**config.mk**
```make
export PLATFORM = asap7
export DESIGN_NAME = output_cdf_sequencer
export DESIGN_NICKNAME = d
export VERILOG_FILES = /design/src/rtl/output_cdf_sequencer.sv
export SDC_FILE = /design/constraint.sdc
export NUM_CORES = 1
export LEC_CHECK = 0
export BUFFER_PORTS_ARGS = -buffer_cell BUFx4_ASAP7_75t_R
export CORE_ASPECT_RATIO = 1.5
export CORE_MARGIN = 0.5
export CORE_UTILIZATION = 45
export CORNER = TC
export DETAILED_ROUTE_END_ITERATION = 12
export GPL_TIMING_DRIVEN = 0
export PLACE_DENSITY = 0.65
export SLEW_MARGIN = 10
export SYNTH_ARGS = -nofsm -noshare
export SYNTH_HDL_FRONTEND = slang
export SYNTH_SLANG_ARGS = --single-unit
```
**constraint.sdc**
```tcl
# times in ps, capacitances in fF
create_clock -name clock -period 980 [get_ports clock]
set_input_delay 98 -clock clock [delete_from_list [all_inputs] [get_ports clock]]
set_output_delay 98 -clock clock [all_outputs]
set_load 2 [all_outputs]
```
**src/rtl/output_cdf_sequencer.sv**
```systemverilog
// Output CDF sequencer: reads every pixel of a frame from pixel memory, uses
// each pixel value as the address of a CDF-memory read, and signals the output
// fetch stage once per pixel when the CDF data is valid.
//
// Ports
//   clock       : clock; all state updates on its rising edge
//   reset_n     : asynchronous active-low reset
//   Go          : frame-start pulse, honoured only when idle
//   PixelCount  : pixels in the frame, sampled on the accepted Go
//   Stall       : suppresses issue of new pixel reads
//   PixRdEn     : pixel-memory read strobe
//   PixAddr     : pixel-memory read address (0 when PixRdEn is low)
//   PixData     : pixel value, valid the cycle after PixRdEn
//   CdfRdEn     : CDF-memory read strobe (two cycles after PixRdEn)
//   CdfAddr     : CDF-memory read address = pixel value (0 when CdfRdEn is low)
//   StartFetch  : output fetch start, three cycles after PixRdEn
//   Busy        : high whenever a frame is in progress
//   Done        : one-cycle end-of-frame pulse
module output_cdf_sequencer (
    input  logic        clock,
    input  logic        reset_n,
    input  logic        Go,
    input  logic [15:0] PixelCount,
    input  logic        Stall,
    output logic        PixRdEn,
    output logic [15:0] PixAddr,
    input  logic [7:0]  PixData,
    output logic        CdfRdEn,
    output logic [7:0]  CdfAddr,
    output logic        StartFetch,
    output logic        Busy,
    output logic        Done
);

    localparam int unsigned CNT_W = 16;
    localparam int unsigned PIX_W = 8;

    typedef enum logic [1:0] {
        S_IDLE  = 2'd0,
        S_RUN   = 2'd1,
        S_DRAIN = 2'd2,
        S_DONE  = 2'd3
    } state_e;

    state_e             state_q, state_d;
    logic [CNT_W-1:0]   addr_q, addr_d;
    logic [CNT_W-1:0]   count_q, count_d;
    logic               rd_issue;
    logic               rd_vld_q;      // pixel data arrives this cycle
    logic               cdf_vld_q;     // CDF read issued this cycle
    logic [PIX_W-1:0]   cdf_addr_q;
    logic               fetch_q;       // CDF data valid this cycle

    // State, counters and read pipeline; the pipeline advances every cycle
    // so in-flight reads always complete even while stalled.
    always_ff @(posedge clock or negedge reset_n) begin
        if (!reset_n) begin
            state_q    <= S_IDLE;
            addr_q     <= '0;
            count_q    <= '0;
            rd_vld_q   <= 1'b0;
            cdf_vld_q  <= 1'b0;
            cdf_addr_q <= '0;
            fetch_q    <= 1'b0;
        end else begin
            state_q    <= state_d;
            addr_q     <= addr_d;
            count_q    <= count_d;
            rd_vld_q   <= rd_issue;
            cdf_vld_q  <= rd_vld_q;
            cdf_addr_q <= rd_vld_q ? PixData : PIX_W'(0);
            fetch_q    <= cdf_vld_q;
        end
    end

    // Next-state and read-issue decode.
    always_comb begin
        state_d  = state_q;
        addr_d   = addr_q;
        count_d  = count_q;
        rd_issue = 1'b0;
        case (state_q)
            S_IDLE: begin
                if (Go) begin
                    count_d = PixelCount;
                    addr_d  = '0;
                    state_d = (PixelCount == CNT_W'(0)) ? S_DRAIN : S_RUN;
                end
            end
            S_RUN: begin
                if (!Stall) begin
                    rd_issue = 1'b1;
                    addr_d   = addr_q + CNT_W'(1);
                    // count_q >= 1 here, so count_q-1 never underflows and
                    // the address never needs to wrap.
                    if (addr_q == count_q - CNT_W'(1)) begin
                        state_d = S_DRAIN;
                    end
                end
            end
            S_DRAIN: begin
                // StartFetch of the last read is emitted in the cycle that
                // both earlier stages are empty.
                if (!rd_vld_q && !cdf_vld_q) begin
                    state_d = S_DONE;
                end
            end
            S_DONE: begin
                state_d = S_IDLE;
            end
            default: begin
                state_d = S_IDLE;
            end
        endcase
    end

    // The pixel read strobe follows Stall within the cycle; everything else
    // is a register or a decode of the state register.
    assign PixRdEn    = rd_issue;
    assign PixAddr    = rd_issue ? addr_q : CNT_W'(0);
    assign CdfRdEn    = cdf_vld_q;
    assign CdfAddr    = cdf_addr_q;
    assign StartFetch = fetch_q;
    assign Busy       = (state_q != S_IDLE);
    assign Done       = (state_q == S_DONE);

endmodule

```
==> metrics.md, run 1 <==
| Metric | Value |
|---|---|
| Status | finished clean |
| Yosys warns | 1 |
| Leak pwr | 36.95 nW |
| Fin. max-slew vios | 0 |
| Final number of setup-violating endpoints | 0 |
| Combinational share of power | 0.513 |
| Startpoint types | flop |
| First-pass GRT wire length | roughly 1300 um |
| Setup Buffers After CTS | 0 |
| IO Pins | 57 |
| Seq cells post-synth | 45 |
| M4 Routed Length | 46 um |
| CTS tree | done |
| Clk buf depth | 2 |
| Antenna-violating nets left | 0 |
| CTS Sinks | 45 |
| Post-Route Skew | approximately 3.4 ps |
| M3 WL | 452 um |
| R2R cell count | 6 |
| H-tree depth | 2 |
| Area Growth Syn to Fin | 27.54% |
| Worst skew pair latency | 57 ps |
| GP Congestion | ~0.53 |
| Remaining DRCs | 0 |
| Fraction of layout instances using a drive strength above 1 | 0.3577 |
| Rel. slew slack | 0.6578 |
| Worst-Margin Slew | about 110 ps |
| Total number of vias | 2884 |
| Root buf cell | BUFx4 |
| Max Cap Viol | 0 |
| Die span in x | roughly 8.7 um |
| Switching part of the total | 0.3896 |
| CP Capture Type | output port |
| Syn Inst Count | 275 |
| Critical Path Max Stage Delay | 83 ps |
| Synth cell types | 32 |
| Final hold violations | 0 |
| Vias per inst | between 6 and 7 |
| Worst-path clk slew | 24 ps |
| Final TNS setup | 0 ps |
| Worst path most repeated cell | BUFx2 |
| Clock power frac | 0.123 |
| Pwr Total | about 0.25 mW |
| M2 wire length | 277 um |
| GR Util All Layers | 0.09707 |
| WL final | 797 um |
| Mean Syn Cell Area | 0.1442 um^2 |
| Hpwl dp | roughly 640 um |
| Die area | 108.3 um^2 |
| Min Tclk post-route | 456.2 ps |
| Min-Delay Endpoint | StartFetch$_DFF_PN0_ |
| R2R Path End | addr_q[15]$_DFFE_PN0P_ |
| Die Y | 12.50 um |
| Mapped Area | 39.66 um^2 |
| Port Buf Inserts | 56 |
| Num rows | 42 |
| Ant diodes | 0 |
| RSZ-0062 raised after global routing | no |
| Critical Path RT | between 800 and 900 ps |
| Worst reg2reg setup slack | 635 ps |
| Detailed Routing Iterations Pass 1 | 4 |
| RR Startpoint | addr_q[5]$_DFFE_PN0P_ |
| Worst VDD drop | 1.429 mV |
| Sequential share of the synthesized area | 0.4301 |
| Worst min-delay path category | flop to flop |
| Total CTS buffers | 5 |
| Crit share post-route | 0.4655 |
| FILL cells | 509 |
| Most frequent cells in the layout | BUFx4, DFFASRHQNx1, TIEHIx1 |
| Commonest non-fill, non-tap cell in the layout | BUFx4 |
| Sequential power share | 0.363 |
| Post-CTS sizing | 0 |
| DRT iter0 DRCs | 65 |
| Fin nets | a little over 400 |
| WP data arrival | between 300 and 400 ps |
| Pwr per Cell Area | 4995 nW/um^2 |
| Post-CTS Hold Buffers | 0 |
| Worst path cell trace | INVx1 -> OR3x1 -> BUFx2 -> BUFx2 -> BUFx2 -> NOR2x1 -> BUFx4 |
| Initial Util | 0.4593 |
| Internal | 0.1542 mW |
| CP max-delay cell | DFFASRHQNx1 |
| DR WL/cell | 1.707 um |
| Vias in the first global route | 2742 |
| Max Clk Rate | 2192 MHz |
| Largest net degree at the start of global routing | 46 |
| Remaining Overflow, GRT | 0 |
| Hold Path Origin | CdfRdEn$_DFF_PN0_ |
| Crit path max fanout | 10 |
| Min-Delay Path Depth | 1 |
| Switch Pwr | 0.09843 mW |
| Setup Crit Path Kind | flop to output port |
| Core box area | 86.34 um^2 |
==> power groups by stage <==
stage / combinational [mW] / sequential (mW) / clock (mW)
2_1_floorplan: 0.106 / 0.0898 / 0
3_3_place_gp: 0.128 / 0.0930 / 0
3_5_place_dp: 0.130 / 0.0933 / 0
4_1_cts: 0.130 / 0.0919 / 0.0317
5_1_grt: 0.136 / 0.0936 / 0.0331
6_report: 0.130 / 0.0918 / 0.0311
==> cell usage after synthesis (all sizes together) <==
master,instances,area share
XNOR2,8,0.032
OR3,12,0.026
XOR2,14,0.057
NOR2,35,0.077
AND2,21,0.046
AO22,2,0.0066
NOR3,4,0.016
DFFASRHQN,45,0.43
OA211,1,0.0029
AND5,2,0.0059
NAND3,1,0.0040
OA21,5,0.013
NAND2,10,0.022
OR5,10,0.029
OR4,9,0.023
AND4,7,0.019
AO221,3,0.011
INV,24,0.026
TIEHI,1,0.0011
AOI21,5,0.015
OAI21,5,0.015
AND3,13,0.029
OR2,6,0.013
AOI211,3,0.013
BUF,13,0.029
AO21,16,0.035
==> worst max-delay path, delay by kind of cell (launching register included) <==
kind          cells  cell delay [ps]
simple gates      2               36
flops             1               83
buf+inv           5              177
==> worst max-delay path by stage <==
stage	startpoint	end	slack, ps	cells past startpoint
4_1_cts	state_q[1]$_DFFE_PN0P_	PixAddr[5]	523	7
5_1_grt	state_q[1]$_DFFE_PN0P_	PixAddr[5]	511	7
3_3_place_gp	Stall	PixAddr[12]	570	7
2_1_floorplan	Stall	PixAddr[10]	630	5
6_report	state_q[1]$_DFFE_PN0P_	PixAddr[5]	524	7
3_5_place_dp	Stall	PixAddr[11]	570	7
==> flip-flops by register name (all words and copies together) (netlist names) <==
register    flops
CdfAddr         8
CdfRdEn         1
StartFetch      1
addr_q         16
count_q        16
rd_vld_q        1
state_q         2
==> metrics by stage <==
step	instances	utilization	instance area, um^2	setup WS [ps]	hold WS (ps)
after floorplan	319	-	41.58	630.4	57.01
after global placement	459	0.5762	49.75	569.8	53.86
after detailed placement	459	0.5762	49.75	569.7	55.90
after CTS	467	0.5858	50.58	523.3	54.92
after global routing	467	0.5858	50.58	510.7	56.63
final	467	0.5858	50.58	523.8	53.68
==> kinds of logic (layout without fill, tap and decap cells) <==
family / count (synthesis) / after routing / synth area share
AND/OR/NAND/NOR: 130 / 130 / 0.3121
XOR/XNOR: 22 / 22 / 0.08897
flip-flops: 45 / 45 / 0.4301
other: 1 / 45 / 0.001103
AO/OA/AOI/OAI: 40 / 40 / 0.1118
buffers and inverters: 37 / 101 / 0.05588
==> area by class of cell <==
cell class / instances / area (um^2) / area share
buffer: 13 / 1.166 / 0.02306
clock buffer: 7 / 0.7582 / 0.01499
clock inverter: 1 / 0.07290 / 0.001441
inverter: 24 / 1.050 / 0.02076
multi-input combinational: 192 / 20.34 / 0.4021
sequential: 45 / 17.06 / 0.3373
tap: 84 / 2.449 / 0.04843
tie: 45 / 1.968 / 0.03892
timing repair buffer: 56 / 5.715 / 0.1130
==> metal layers <==
layer,track usage,share of wire
M2,0.1930,0.35
M3,0.2261,0.57
M4,0.02189,0.058
M5,0.02616,0.025
M6,0,0
M7,0,0
Power figures use the tool's default switching activity.
==> run 2: changes to the inputs <==
--- a/config.mk
+++ b/config.mk
@@ -5,6 +5,7 @@
 export SDC_FILE = /design/constraint.sdc
 export NUM_CORES = 1
 export LEC_CHECK = 0
+export ABC_AREA = 1
 export BUFFER_PORTS_ARGS = -buffer_cell BUFx4_ASAP7_75t_R
 export CORE_ASPECT_RATIO = 1.5
 export CORE_MARGIN = 0.5
@@ -12,7 +13,7 @@
 export CORNER = TC
 export DETAILED_ROUTE_END_ITERATION = 12
 export GPL_TIMING_DRIVEN = 0
-export PLACE_DENSITY = 0.65
+export PLACE_DENSITY = 0.67
 export SLEW_MARGIN = 10
 export SYNTH_ARGS = -nofsm -noshare
 export SYNTH_HDL_FRONTEND = slang
==> constraint.sdc (replaced) <==
# times in ps, capacitances in fF
create_clock -name clock -period 380 [get_ports clock]
set_input_delay 38 -clock clock [delete_from_list [all_inputs] [get_ports clock]]
set_output_delay 38 -clock clock [all_outputs]
set_load 2 [all_outputs]
==> run 2 against run 1 <==
  * Critical path depth down 1
  * Register-to-register slack worse by 580 ps
  * Cell count up 23%
  * Worst setup slack worse by 480 ps
  * Design area up 15%
  * Clock skew up 1.3 ps
  * First-iteration DRC count down 31%
  * Clock power rose to 2.7 times the previous value
  * Synthesized area up 16%
  * Sequential power up 130%
  * Power rose to 3.1 times the previous value
  * Sequential share of layout area down 4.3 points
  * Critical path type unchanged
==> metrics.md, run 2 <==
| Metric | Value |
|---|---|
| Status | finished clean |
| Worst path cell trace | BUFx3 -> INVx1 -> NOR2x1 -> BUFx2 -> AND3x1 -> BUFx4 |
| CP Capture Type | output port |
| Final Cell Area | slightly below 60 um^2 |
| Top-count cell post-synth | INVx1 |
| Total number of vias | 3297 |
| WP data arrival | 301 ps |
| RSZ-0062 raised after global routing | no |
| Die span in x | approximately 9.2 um |
| Commonest cells in the netlist | INVx1, NOR2x1, DFFASRHQNx1, NAND2x1, AO21x1 |
| Critical Path Max Stage Delay | around 59 ps |
| Pre-CTS setup slack | roughly 56 ps |
| Post-synthesis xor/xnor area fraction | 0.05236 |
| First-pass GRT wire length | roughly 1400 um |
| Setup Buffers After CTS | 0 |
| Critical Path Source | state_q[1]$_DFFE_PN0P_ |
| IO Pins | 57 |
| CP max-delay cell | DFFASRHQNx1 |
| Fin nets | 510 |
| Worst min-delay path category | input pin to flop |
| Remaining DRCs | 0 |
| Final number of setup-violating endpoints | 0 |
| Final hold violations | 0 |
| Remaining Overflow, GRT | 0 |
| Sequential share of the synthesized area | 0.3713 |
| Yosys warns | 1 |
| Startpoint types | flop |
| Hold slack | 2.610 ps |
| Max Clk Rate | 2951 MHz |
| Final TNS setup | 0 ps |
| Pwr Total | 0.7883 mW |
| DR WL/cell | 1.531 um |
| Compound-Gate Fraction of Synth Area | 0.1298 |
| Crit share post-route | 0.8918 |
| Pwr per Cell Area | 13600 nW/um^2 |
| Antenna-violating nets left | 0 |
| Leak pwr | 42.21 nW |
| DRT iter0 DRCs | 45 |
| Largest family of logic cells by synthesized area | simple AND/OR/NAND/NOR gates |
| Post-CTS sizing | 0 |
| Clk buf depth | 2 |
| Crit path max fanout | 10 |
| Crit-path leading delay family | buffers and inverters |
| Num rows | 45 |
| Port Buf Inserts | 56 |
| Post-Route Skew | around 4.7 ps |
| Vias per inst | 5.754 |
| CTS tree | done |
| Commonest non-fill, non-tap cell in the layout | INVx1 |
| Asr flop ratio synth | 1.000 |
| Setup Crit Path Kind | flop to output port |
| WL final | 877 um |
| Hold Path Origin | PixelCount[4] |
| RR Startpoint | state_q[0]$_DFFE_PN0P_ |
| Area Growth Syn to Fin | 26.15% |
| Synth cell types | 31 |
| Worst-Margin Slew | 109.2 ps |
| Placed cell area | approximately 56 um^2 |
| Fin. max-slew vios | 0 |
| Hpwl dp | 697.1 um |
| Die area | 123.7 um^2 |
| Buf/Inv on CP | 4 |
| Syn Inst Count | 365 |
| Ant diodes | 0 |
| Worst VDD drop | 3.246 mV |
| Simple-gate share of the synthesized area | 0.3516 |
| Most frequent cells in the layout | INVx1, BUFx4, NOR2x1 |
| Root buf cell | BUFx4 |
| Mean Syn Cell Area | 0.1259 um^2 |
| Rel. slew slack | 0.6588 |
| Worst Slack Setup Final | 41.13 ps |
| Mapped Area | 45.94 um^2 |
| Vias in the first global route | 3298 |
| Fraction of layout instances using a drive strength above 1 | 0.2899 |
| Seq cells post-synth | 45 |
| Total CTS buffers | 5 |
| Post-synthesis adder-cell area fraction | 0 |
| Max Cap Viol | 0 |
| Worst skew pair latency | 60 ps |
| Synth top area cells | DFFASRHQNx1, NOR2x1, INVx1, NAND2x1, AO21x1 |
| H-tree depth | 2 |
| CTS Sinks | 45 |
| Detailed Routing Iterations Pass 1 | 2 |
| Initial Util | 0.4607 |
| Core box area | between 90 and 100 um^2 |
| Worst-path clk slew | ~30 ps |
| Min Tclk post-route | 338.9 ps |
| GR Util All Layers | 0.09188 |
| Largest net degree at the start of global routing | 46 |
| Post-CTS Hold Buffers | 8 |
| Post-synth top area share | 0.3713 |
| GP Congestion | 0.5322 |
| Die Y | 13.37 um |
| Ys flop type | DFFASRHQNx1 |
| Yosys top cell by area | DFFASRHQNx1 |
| Critical Path RT | between 300 and 400 ps |
-- run 2: final timing paths --
check                                          end  slack [ps]  depth (start not counted)
hold reg to reg               StartFetch$_DFF_PN0_          57                          1
max in group asynchronous  count_q[14]$_DFFE_PN0P_         338                          2
setup reg to reg            addr_q[10]$_DFFE_PN0P_          52                         10
setup / recovery                        PixAddr[5]          41                          6
min in group asynchronous     CdfAddr[6]$_DFF_PN0_           8                          2
hold / removal              count_q[4]$_DFFE_PN0P_           3                          2
-- run 2: final cells by class --
type                            instances  area [um^2]
Fill cell                             582        41.77
Clock buffer                            5       0.5103
Timing Repair Buffer                   66        6.444
Buffer                                 12        1.166
Inverter                               70        3.149
Tap cell                               90        2.624
Sequential cell                        45        17.06
Clock inverter                          3       0.5103
Tie cell                               45        1.968
Multi-Input combinational cell        237        24.52
-- run 2: metrics by stage --
step / instances / utilization
after floorplan: 409 / -
after global placement: 555 / 0.5636
after detailed placement: 555 / 0.5636
after CTS: 571 / 0.5797
after global routing: 573 / 0.5811
final: 573 / 0.5811
-- run 2: logic make-up (layout without fill, tap and decap cells) --
| family | count (synthesis) | after routing |
|---|---|---|
| flip-flops | 45 | 45 |
| XOR/XNOR | 15 | 15 |
| AO/OA/AOI/OAI | 58 | 58 |
| other | 1 | 45 |
| buffers and inverters | 82 | 156 |
| AND/OR/NAND/NOR | 164 | 164 |
-- run 2: where the power goes --
part | leakage, nW | switching, mW | internal [mW]
combinational | 34.1 | 0.278 | 0.214
clock | 0.969 | 0.0542 | 0.0290
sequential | 7.09 | 0.0413 | 0.171
-- run 2: worst reg2reg max path, stage by stage (launching register included) --
cell	delay [ps]
DFFASRHQNx1	82
INVx1	33
AND3x1	33
BUFx6f	22
NOR2x2	13
NOR2x1	24
AND3x1	37
AND2x2	25
INVx1	10
AO21x1	23
NOR2x1	11
-- run 2: layer usage --
layer  part of all wire  up-vias  wire [um]  global-route usage
M7                    0        -          0                   0
M4                0.048       53         42             0.01410
M2                 0.35     1786        307              0.1843
M1                    -     1325          -                   -
M3                 0.56      133        492              0.2117
M6                    0        0          0                   0
M5                0.040        0         35             0.03162
